<file path="src/rtl/attempt_limiter.sv">
`timescale 1ns/1ps
// attempt_limiter
// Failed-attempt tracker for the combination lock. It counts incorrect-code
// pulses and shows the count on a thermometer LED bar. When the limit is
// reached it blocks the keypad for a lockout period. That period doubles on
// each consecutive lockout, up to a saturation level.
//
// Ports
//   clk5            5 MHz system clock
//   reset           synchronous, active-high
//   attempt_fail    one-cycle pulse per incorrect code entry
//   unlock_ok       one-cycle pulse, correct code entered
//   inside_pb       debounced inside-door button (level)
//   attempts_led    thermometer bar, bit i set when failures > i
//   locked          keypad blocked
//   lock_level      consecutive lockouts since the last clear (saturating)
//   lock_remaining  cycles left in the current lockout, 0 when not locked
//   lock_expire     one-cycle pulse in the first cycle after a lockout times out
module attempt_limiter #(
  parameter int MAX_ATTEMPTS = 3,
  parameter int LOCK_CYCLES  = 25000000,
  parameter int MAX_LEVEL    = 3,
  parameter int CNT_W        = 28,
  localparam int LW = (MAX_LEVEL > 0) ? $clog2(MAX_LEVEL + 1) : 1
) (
  input  logic                    clk5,
  input  logic                    reset,
  input  logic                    attempt_fail,
  input  logic                    unlock_ok,
  input  logic                    inside_pb,
  output logic [MAX_ATTEMPTS-1:0] attempts_led,
  output logic                    locked,
  output logic [LW-1:0]           lock_level,
  output logic [CNT_W-1:0]        lock_remaining,
  output logic                    lock_expire
);

  localparam int FW = (MAX_ATTEMPTS > 1) ? $clog2(MAX_ATTEMPTS) : 1;
  localparam logic [FW-1:0]    FAIL_LAST = FW'(MAX_ATTEMPTS - 1);
  localparam logic [LW-1:0]    LEVEL_MAX = LW'(MAX_LEVEL);
  localparam logic [CNT_W-1:0] BASE      = CNT_W'(LOCK_CYCLES);
  localparam logic [CNT_W-1:0] ONE       = CNT_W'(1);
  // Longest lockout, computed wide so the fit check itself cannot overflow.
  localparam logic [63:0]      MAX_LOAD  = 64'(LOCK_CYCLES) << MAX_LEVEL;

  if (MAX_ATTEMPTS < 1) begin : g_chk_att
    $error("attempt_limiter: MAX_ATTEMPTS must be >= 1");
  end
  if (LOCK_CYCLES < 1) begin : g_chk_lock
    $error("attempt_limiter: LOCK_CYCLES must be >= 1");
  end
  if ((MAX_LOAD >> CNT_W) != 64'd0) begin : g_chk_w
    $error("attempt_limiter: CNT_W too narrow for LOCK_CYCLES<<MAX_LEVEL");
  end

  typedef enum logic {ARMED, LOCKED} state_t;

  state_t                  state, state_n;
  logic [FW-1:0]           fail_cnt, fail_cnt_n;
  logic [LW-1:0]           level_n;
  logic [CNT_W-1:0]        rem_n;
  logic                    locked_n;
  logic                    expire_n;
  logic [MAX_ATTEMPTS-1:0] led_n;

  always_ff @(posedge clk5) begin
    if (reset) begin
      state          <= ARMED;
      fail_cnt       <= '0;
      attempts_led   <= '0;
      locked         <= 1'b0;
      lock_level     <= '0;
      lock_remaining <= '0;
      lock_expire    <= 1'b0;
    end else begin
      state          <= state_n;
      fail_cnt       <= fail_cnt_n;
      attempts_led   <= led_n;
      locked         <= locked_n;
      lock_level     <= level_n;
      lock_remaining <= rem_n;
      lock_expire    <= expire_n;
    end
  end

  always_comb begin
    state_n    = state;
    fail_cnt_n = fail_cnt;
    level_n    = lock_level;
    rem_n      = lock_remaining;
    expire_n   = 1'b0;
    case (state)
      ARMED: begin
        // A failure wins over a simultaneous clear.
        if (attempt_fail) begin
          if (fail_cnt == FAIL_LAST) begin
            state_n    = LOCKED;
            fail_cnt_n = '0;
            // Shift uses the level before this lockout's increment.
            rem_n      = BASE << lock_level;
          end else begin
            fail_cnt_n = fail_cnt + FW'(1);
          end
        end else if (unlock_ok || inside_pb) begin
          fail_cnt_n = '0;
          level_n    = '0;
        end
      end
      LOCKED: begin
        // Keypad is blocked: only the trusted inside button is honoured.
        // It also wins on the final count cycle, so no expire pulse then.
        if (inside_pb) begin
          state_n = ARMED;
          level_n = '0;
          rem_n   = '0;
        end else if (lock_remaining == ONE) begin
          state_n  = ARMED;
          rem_n    = '0;
          expire_n = 1'b1;
          if (lock_level != LEVEL_MAX) level_n = lock_level + LW'(1);
        end else begin
          rem_n = lock_remaining - ONE;
        end
      end
      default: state_n = ARMED;
    endcase
    locked_n = (state_n == LOCKED);
  end

  // Bar shows the next fail count; forced full while locked.
  for (genvar i = 0; i < MAX_ATTEMPTS; i++) begin : g_led
    assign led_n[i] = locked_n | (int'(fail_cnt_n) > i);
  end

endmodule
</file>
<file path="config.mk">
export PLATFORM = ihp-sg13g2
export DESIGN_NAME = attempt_limiter
export DESIGN_NICKNAME = d
export VERILOG_FILES = /design/src/rtl/attempt_limiter.sv
export SDC_FILE = /design/constraint.sdc
export NUM_CORES = 1
export LEC_CHECK = 0
export ABC_AREA = 0
export BUFFER_PORTS_ARGS = -buffer_cell sg13g2_buf_2
export CAP_MARGIN = 30
export CORE_ASPECT_RATIO = 1.75
export CORE_MARGIN = 18
export CORE_UTILIZATION = 35
export CTS_CLUSTER_DIAMETER = 200
export DETAILED_ROUTE_END_ITERATION = 7
export GPL_ROUTABILITY_DRIVEN = 0
export GPL_TIMING_DRIVEN = 0
export PLACE_DENSITY = 0.64
export SYNTH_ARGS = -nofsm -noshare
export SYNTH_HDL_FRONTEND = slang
export SYNTH_SLANG_ARGS = --single-unit
</file>
<file path="constraint.sdc">
create_clock -name clk5 -period 3.3 [get_ports clk5]
set_input_delay 0.33 -clock clk5 [delete_from_list [all_inputs] [get_ports clk5]]
set_output_delay 0.33 -clock clk5 [all_outputs]
set_load 0.02 [all_outputs]
</file>
==> results.txt, run 1 <==
Worst r2r src: lock_remaining[0]
Total power: 1.06 mW
DRC violations left: 0
Crit path required time: 3.34 ns
Cell area after technology mapping: 0.00409 mm²
Result of the run: completed
Internal portion of total power: 0.869 mW
Pins over their slew limit: 0
Period minus WS final: 1.67 ns
Count of nets left with antenna violations after detail routing: 0
Period utilisation layout: 0.506
Buffers on Ports: 38
Switching power as a share of total power: 0.183
Initial standard-cell utilization of the core: 0.360
Maxcap violations: 0
Sequential share of power: 0.592
Clock share of power: 0.298
Number of antenna repair diodes: 0
DRC marker count from the first detailed-route iteration: 199
Worst-case vdd ir drop: 2.23 mV
Overall Global Routing Usage: 0.0709
Number of global-route vias before repair: 2335
Number of failing setup endpoints in the final timing report: 0
Area occupied by multi-input gates: 0.00201 mm²
Average wire length per cell after detail routing: 26.8 µm
# fillers: 755
Critical Path Start Type: flop
CTS Buf Count: 9
Number of detailed-routing iterations run before antenna repair: 4
Worst clock skew on the final layout: 0.00253 ns
Global-route congestion overflow total: 0
Drt total wl: 10100 µm
Number of vias in the routed layout: 2316
Pin count of the biggest net entering global routing: 9
Number of core rows: 37
CTS Root Cell: buf_8
Count of H-tree levels built during CTS: 3
Wire length of the first global-routing pass: 15700 µm
Area delta synth->final: 23.1%
Power share of the combinational group: 0.110
Placeable core area: 0.0113 mm²
Post-CTS Setup Inserts: 0
Net switching power: 0.194 mW
Die boundary height: 179 µm
Proportion of synthesized chip area in sequential cells: 0.444
Type of element capturing the critical path: flop
TritonCTS Sinks: 37
Data arrival time of the worst path: 1.71 ns
Leakage power summed over all cells: 409 nW
Mean Syn Cell Area: 14.9 µm²
Clock-pin slew on the worst setup and hold paths: 0.03 ns
Die Width: 118 µm
Worst slew pin tran: 0.394 ns
Number of max-fanout violations in the final report: 0
Synth warnings: 1
Maximum fanout along the worst path: 8
Source of the critical timing path: lock_remaining[0]
Setup repair after global routing missed its margin: false
Count of unique library cells instantiated by Yosys: 30
Clock latency on the worst-skew pair: 0.17 ns
Number of nets in the layout: 379
Relative slew slack: 0.843
Power Density: 212 mW/mm²
Per-cell via count in the routed design: 6.18
Hold path startpoint: lock_remaining[11]
Class of the worst hold path: flop to flop
Tapcells inserted: 0
Synthesized instance count: 274
Classification of the worst setup path: flop to flop
Initial antenna violation count: 0
Final hold viol count: 0
Highest clock rate: 0.598 GHz
Number of gates resized after CTS: 0
Cts-stage hold buffer count: 0
CTS tree: built
I/O pin count: 40
Total negative slack for setup checks: 0 ns
Flip-flop and latch count after synthesis: 37
Die footprint: 0.0211 mm²
Clock Tree Buf Depth: 2
Detailed placer's ending HPWL: 8250 µm
Reg area: 0.00181 mm²
Fraction of layout cells with a size suffix above 1: 0.141
final cells by class:
cell class,count,share of cell area
multi-input combinational,206,0.400
sequential,37,0.360
timing repair buffer,53,0.0902
tie,37,0.0534
clock buffer,9,0.0422
buffer,14,0.0332
inverter,16,0.0173
clock inverter,3,0.00325
layer usage:
metal	wire length [µm]	track usage	share of wire	up-vias
Metal4	1260	0.0157	0.13	0
Metal2	5190	0.200	0.52	1020
Metal1	-	-	-	1182
Metal3	3600	0.0862	0.36	114
Metal5	0	0	0	-
cell usage in the layout (no fill, tap or decap), types with 13 or more instances in the layout:
| cell type | instances |
|---|---|
| o21ai_1 | 40 |
| buf_2 | 38 |
| dfrbpq_1 | 37 |
| tiehi | 37 |
| nor2_1 | 31 |
| buf_1 | 25 |
| a21oi_1 | 24 |
| inv_1 | 19 |
| buf_8 | 13 |
final timing paths:
check / slack (ns) / cells after the start / end
max: 1.63 / 9 / lock_remaining[25]
min: 0.32 / 2 / lock_remaining[11]
max reg2reg: 1.63 / 9 / lock_remaining[25]
min reg2reg: 0.32 / 2 / lock_remaining[11]
logic make-up after synthesis:
| family | synth area share |
|---|---|
| xor gates and xnor gates | 0.0142 |
| AOI/OAI and AO/OA | 0.223 |
| muxes | 0.00444 |
| and+or+nand+nor | 0.251 |
| DFF | 0.444 |
| other | 0.00178 |
| buffers and inverters | 0.0622 |
Yosys cell counts:
cell / number / share of area
o21ai_1: 40 / 0.089
dfrbpq_1: 37 / 0.44
nor2_1: 31 / 0.055
a21oi_1: 24 / 0.053
inv_1: 16 / 0.021
a21o_1: 12 / 0.037
nand2_1: 12 / 0.021
nor3_1: 11 / 0.024
buf_1: 10 / 0.018
nand3_1: 10 / 0.022
nand2b_1: 8 / 0.018
a221oi_1: 7 / 0.025
a22oi_1: 7 / 0.019
nor4_1: 7 / 0.019
and2_1: 6 / 0.013
or2_1: 5 / 0.011
or4_1: 5 / 0.018
buf_8: 4 / 0.023
or3_1: 4 / 0.012
nand4_1: 3 / 0.0080
nor2b_1: 3 / 0.0067
and3_1: 2 / 0.0062
xnor2_1: 2 / 0.0071
xor2_1: 2 / 0.0071
and4_1: 1 / 0.0036
mux2_1: 1 / 0.0044
nand3b_1: 1 / 0.0031
nor4_2: 1 / 0.0053
or4_2: 1 / 0.0040
tiehi: 1 / 0.0018
registers in the layout, summed over array words and instances (netlist names):
| register | count |
|---|---|
| state | 1 |
| fail_cnt | 2 |
| attempts_led | 3 |
| lock_remaining | 28 |
| lock_expire | 1 |
| lock_level | 2 |
power by group through the flow:
stage,Clock (mW),Sequential [mW],Combinational [mW]
after floorplan,0,0.638,0.0787
after global placement,0,0.634,0.112
after detailed placement,0,0.635,0.116
after CTS,0.326,0.629,0.116
after global routing,0.344,0.630,0.130
final,0.317,0.629,0.117
metrics by stage:
| stage | util | worst slack [ns] | std cells | cell area, µm² | hold WS (ns) |
|---|---|---|---|---|---|
| global placement | 0.414 | 1.81 | 348 | 4690 | 0.298 |
| finish | 0.443 | 1.63 | 375 | 5030 | 0.315 |
| floorplan | - | 1.97 | 310 | 4350 | 0.313 |
| detailed placement | 0.423 | 1.65 | 363 | 4800 | 0.317 |
| global route | 0.443 | 1.47 | 375 | 5030 | 0.319 |
| CTS | 0.443 | 1.63 | 375 | 5030 | 0.307 |
critical path, cell delays in order, from the launching register on:
cell and delay (ns):
dfrbpq_1 0.17, buf_1 0.13, or4_1 0.25, buf_8 0.09, nor4_2 0.19, buf_8 0.14
buf_1 0.17, nand4_1 0.17, xor2_1 0.13, o21ai_1 0.09
Power figures use the tool's default switching activity.
==> run 2: changes to the inputs <==
==> constraint.sdc (replaced) <==
create_clock -name clk5 -period 1.7 [get_ports clk5]
set_input_delay 0.17 -clock clk5 [delete_from_list [all_inputs] [get_ports clk5]]
set_output_delay 0.17 -clock clk5 [all_outputs]
set_load 0.02 [all_outputs]
==> run 2 against run 1 <==
Sequential cell count unchanged. Wire length increased by 0.64%. Register-to-register slack lost 1.5 ns. Clock power rose by 94%. Critical path type unchanged. First-iteration DRC count is 23% lower. Non-clock buffer count grew 3. Maximum frequency is 4.0% higher. Largest cell class unchanged. Critical path depth unchanged.
==> results.txt, run 2 (synthesis results as in run 1) <==
Fraction of layout cells with a size suffix above 1: 0.151
Initial standard-cell utilization of the core: 0.360
Final hold viol count: 0
Total power: 2.07 mW
Tapcells inserted: 0
Number of nets in the layout: 382
Worst slew pin tran: 0.364 ns
Data arrival time of the worst path: 1.65 ns
CTS Buf Count: 9
Drt total wl: 10100 µm
Critical Path Start Type: flop
Area delta synth->final: 24.1%
Die footprint: 0.0211 mm²
Highest clock rate: 0.622 GHz
DRC violations left: 0
Worst clock skew on the final layout: 0.00286 ns
Count of H-tree levels built during CTS: 3
Initial antenna violation count: 0
TritonCTS Sinks: 37
Number of failing setup endpoints in the final timing report: 0
Number of global-route vias before repair: 2335
Worst-case vdd ir drop: 4.34 mV
Post-Place Cell Area: 0.00480 mm²
Leading cell types in the layout, fill and taps excluded: 40 x o21ai_1, 40 x buf_2, 37 x dfrbpq_1, 37 x tiehi, 31 x nor2_1
# fillers: 756
Period minus WS final: 1.61 ns
Number of max-fanout violations in the final report: 0
Number of antenna repair diodes: 0
Metal3 Track Usage GR: 0.0862
Result of the run: completed
DRC marker count from the first detailed-route iteration: 153
Global routing usage on Metal4: 0.0157
Global-route track usage on Metal2: 0.200
Number of vias in the routed layout: 2325
Global routing's busiest layer: Metal2
Die boundary height: 179 µm
Cts-stage hold buffer count: 0
Period utilisation layout: 0.945
Class of the worst hold path: input port to flop
Total non-filler cell area in the finished layout: 0.00507 mm²
I/O pin count: 40
Leakage power summed over all cells: 407 nW
Min Hold Slack: 0.156 ns
Register ranked first by flip-flop count: lock_remaining
Clock latency on the worst-skew pair: 0.17 ns
Clock-pin slew on the worst setup and hold paths: 0.03 ns
Clock Tree Buf Depth: 2
CTS tree: built
Maxcap violations: 0
Crit path required time: 1.74 ns
Relative slew slack: 0.855
Placeable core area: 0.0113 mm²
Buffers on Ports: 38
Detailed placer's ending HPWL: 8250 µm
Count of nets left with antenna violations after detail routing: 0
Classification of the worst setup path: flop to flop
Number of core rows: 37
Die Width: 118 µm
Power Density: 409 mW/mm²
Per-cell via count in the routed design: 6.15
Registers with the most flip-flops: lock_remaining x28, attempts_led x3
Pin count of the biggest net entering global routing: 9
Pins over their slew limit: 0
Maximum fanout along the worst path: 8
Number of detailed-routing iterations run before antenna repair: 5
Max FFs per register: 28
Overall Global Routing Usage: 0.0709
Global-route congestion overflow total: 0
Wire length of the first global-routing pass: 15700 µm
CTS Root Cell: buf_8
Average wire length per cell after detail routing: 26.8 µm
Type of element capturing the critical path: flop
==> run 2: changes by cell type in the layout (fill, tap and decap cells not counted), sizes merged <==
cell  change
buf       +3
==> run 2: routing by layer <==
layer | share of wire | wire, µm
Metal2 | 0.52 | 5280
Metal3 | 0.36 | 3590
Metal4 | 0.12 | 1240
Metal5 | 0.0014 | 14
==> run 2: repair_timing <==
action	4_1_cts	5_1_grt
setup endpoints to repair	0	10
setup buffers	0	3
resized for setup	0	4
==> run 2: through the flow <==
stage	TNS, ns	utilization	setup WS [ns]	std cells
6_report	0	0.447	0.0934	378
5_1_grt	-0.0305	0.447	-0.0277	378
4_1_cts	0	0.443	0.0306	375
3_5_place_dp	0	0.423	0.0543	363
3_3_place_gp	0	0.414	0.221	348
2_1_floorplan	0	-	0.374	310
==> run 2: cell type report <==
type | count | area [µm²] | area share
multi-input cells | 206 | 2030 | 0.400
flip-flops and latches | 37 | 1810 | 0.357
repair buffers | 56 | 479 | 0.0945
tie cells | 37 | 269 | 0.0530
clock buffers | 9 | 212 | 0.0419
plain buffers | 14 | 167 | 0.0329
inverters | 16 | 87.1 | 0.0172
clock inverters | 3 | 16.3 | 0.00322
==> run 2: critical path, stage by stage (launching register included) <==
cell	delay (ns)
dfrbpq_1	0.18
buf_2	0.11
or4_1	0.23
buf_8	0.09
nor4_2	0.23
buf_8	0.14
buf_2	0.12
nand4_1	0.15
xor2_1	0.13
o21ai_1	0.09
==> run 2: worst paths after layout <==
path,start,end,slack [ns],cells past startpoint
worst min register to register,lock_remaining[11],lock_remaining[11],0.32,2
worst min-delay path,reset,lock_remaining[15],0.16,2
worst max-delay path,lock_remaining[0],lock_remaining[25],0.09,9
worst max register to register,lock_remaining[0],lock_remaining[25],0.09,9
==> run 2: report_power, final <==
part	internal (mW)	total, mW	switching, mW
logic	0.0905	0.233	0.143
clock network	0.393	0.616	0.223
registers	1.21	1.22	0.0139
total	1.69	2.07	0.380
==> run 3: changes to the inputs <==
--- a/config.mk
+++ b/config.mk
@@ -5,7 +5,7 @@
 export SDC_FILE = /design/constraint.sdc
 export NUM_CORES = 1
 export LEC_CHECK = 0
-export ABC_AREA = 0
+export ABC_AREA = 1
 export BUFFER_PORTS_ARGS = -buffer_cell sg13g2_buf_2
 export CAP_MARGIN = 30
 export CORE_ASPECT_RATIO = 1.75
==> run 3 against run 2 <==
Clock skew down 0.00063 ns. Clock-buffer cell count unchanged. Wire length down 10%. Via count down 5.8%. Sequential cell count unchanged. Register-to-register slack better by 0.27 ns. Synthesized cell count up 7.7%.
==> results.txt, run 3 <==
Initial antenna violation count: 0
Fraction of layout cells with a size suffix above 1: 0.190
Synth warnings: 1
Maximum fanout along the worst path: 8
Internal portion of total power: 1.72 mW
Register ranked first by flip-flop count: lock_remaining
Fraction of synthesized cell area taken by the top area cell type: 0.451
Clock-pin slew on the worst setup and hold paths: 0.03 ns
Registers with the most flip-flops: lock_remaining x28, attempts_led x3
Maxcap violations: 0
Crit path required time: 1.74 ns
DRC marker count from the first detailed-route iteration: 161
Switching power as a share of total power: 0.206
Number of gates resized after CTS: 0
Critical Path Start Type: flop
CTS tree: built
Overall Global Routing Usage: 0.0645
CTS Root Cell: buf_8
Setup repair after global routing missed its margin: false
Post-CTS Setup Inserts: 0
Global-route congestion overflow total: 0
Max FFs per register: 28
Net switching power: 0.446 mW
Leakage power summed over all cells: 414 nW
Ys flop type: dfrbpq_1
Reg area: 0.00181 mm²
Wire length of the first global-routing pass: 14100 µm
TritonCTS Sinks: 37
Placeable core area: 0.0113 mm²
Die Width: 117 µm
Core Util, Final: 0.436
Period utilisation layout: 0.787
Tapcells inserted: 0
Total non-filler cell area in the finished layout: 0.00492 mm²
R2r worst-path depth: 7
Number of detailed-routing iterations run before antenna repair: 4
Flip-flop and latch count after synthesis: 37
Highest clock rate: 0.747 GHz
Total power: 2.16 mW
Mean Syn Cell Area: 13.6 µm²
Per-cell via count in the routed design: 5.62
Worst slew pin tran: 0.242 ns
Class of the worst hold path: input port to flop
Classification of the worst setup path: flop to flop
Number of nets in the layout: 394
Die boundary height: 178 µm
Dominant cell type by area after synthesis: dfrbpq_1
Worst-case vdd ir drop: 4.24 mV
Power share of the combinational group: 0.136
Buffers on Ports: 39
Min Hold Slack: 0.169 ns
Clock share of power: 0.290
DRC violations left: 0
Number of global-route vias before repair: 2194
Cell area after technology mapping: 0.00402 mm²
Most common cell after layout, fill and taps aside: o21ai_1
Most repeated cell in the gate-level netlist after synthesis: o21ai_1
Cells taking the most area after synthesis: dfrbpq_1 45%, o21ai_1 9.7%, a21oi_1 8.1%
Count of nets left with antenna violations after detail routing: 0
Proportion of synthesized chip area in sequential cells: 0.451
I/O pin count: 40
Post-Place Cell Area: 0.00469 mm²
Clock Tree Buf Depth: 2
Count of unique library cells instantiated by Yosys: 26
Ranking of synthesized cells by instance count: 43 x o21ai_1, 41 x nand2_1, 37 x dfrbpq_1, 36 x a21oi_1, 36 x nor2_1
Drt total wl: 9070 µm
Area occupied by multi-input gates: 0.00195 mm²
Total negative slack for setup checks: 0 ns
CTS Buf Count: 9
Data arrival time of the worst path: 1.38 ns
Number of vias in the routed layout: 2190
Count of H-tree levels built during CTS: 3
Type of element capturing the critical path: flop
Average wire length per cell after detail routing: 23.2 µm
Hold Path Depth: 2
Leading cell types in the layout, fill and taps excluded: 43 x o21ai_1, 41 x nand2_1, 41 x buf_2, 37 x dfrbpq_1, 37 x tiehi
Worst clock skew on the final layout: 0.00223 ns
Sequential share of power: 0.574
Pin count of the biggest net entering global routing: 9
Period minus WS final: 1.34 ns
Final hold viol count: 0
Synthesized instance count: 295
Result of the run: completed
Initial standard-cell utilization of the core: 0.356
Detailed placer's ending HPWL: 7320 µm
Die footprint: 0.0208 mm²
Number of core rows: 37
Power Density: 439 mW/mm²
Cts-stage hold buffer count: 0
Number of max-fanout violations in the final report: 0
Area delta synth->final: 22.4%
Clock latency on the worst-skew pair: 0.17 ns
Number of antenna repair diodes: 0
# fillers: 735
Number of failing setup endpoints in the final timing report: 0
Relative slew slack: 0.903
Pins over their slew limit: 0
==> run 3: changes by cell type in the layout (fill, tap and decap cells not counted), moves of 8 or more <==
cell,delta
nand2_1,+29
inv_1,+15
buf_1,-13
a21oi_1,+12
nor2_2,+9
nand2_2,+8
==> run 3: final cells by class <==
cell class,count,share of cell area
Buffer,7,0.0111
Multi-Input combinational cell,216,0.397
Tie cell,37,0.0546
Clock inverter,3,0.00332
Timing Repair Buffer,47,0.0837
Clock buffer,9,0.0431
Sequential cell,37,0.368
Inverter,34,0.0394
==> run 3: final timing paths <==
path         slack (ns)         startpoint                 end
max                0.36              state  lock_remaining[16]
min reg2reg        0.32  lock_remaining[4]   lock_remaining[4]
min                0.17              reset       lock_level[0]
max reg2reg        0.36              state  lock_remaining[16]
==> run 3: metal layers <==
metal / routed length (µm) / vias to the layer above / global-route usage
Metal5: 0 / - / 0
Metal4: 246 / 0 / 0
Metal3: 3340 / 45 / 0.0821
Metal2: 5480 / 984 / 0.192
Metal1: - / 1161 / -
==> run 3: critical path, stage by stage (launching register included) <==
cell and delay [ns]:
dfrbpq_1 0.19, buf_1 0.10, buf_1 0.18, nor2_2 0.13
buf_1 0.11, buf_1 0.15, nor2_1 0.21, a21oi_1 0.13
==> run 3: through the flow <==
step	std cells	setup slack [ns]
after floorplan	331	0.598
after global placement	370	0.422
after detailed placement	378	0.377
after CTS	390	0.370
after global routing	390	0.247
final	390	0.361
==> run 3: kinds of logic after synthesis <==
kind of cell / synth area share
AOI/OAI and AO/OA: 0.197
DFF: 0.451
xor gates and xnor gates: 0.0289
and+or+nand+nor: 0.260
buffers and inverters: 0.0618
other: 0.00181
==> run 3: power by group through the flow <==
stage	clock, mW	combinational, mW	sequential (mW)
5_1_grt	0.683	0.329	1.24
3_5_place_dp	0	0.291	1.25
6_report	0.627	0.295	1.24
4_1_cts	0.643	0.293	1.24
3_3_place_gp	0	0.284	1.25
2_1_floorplan	0	0.200	1.26
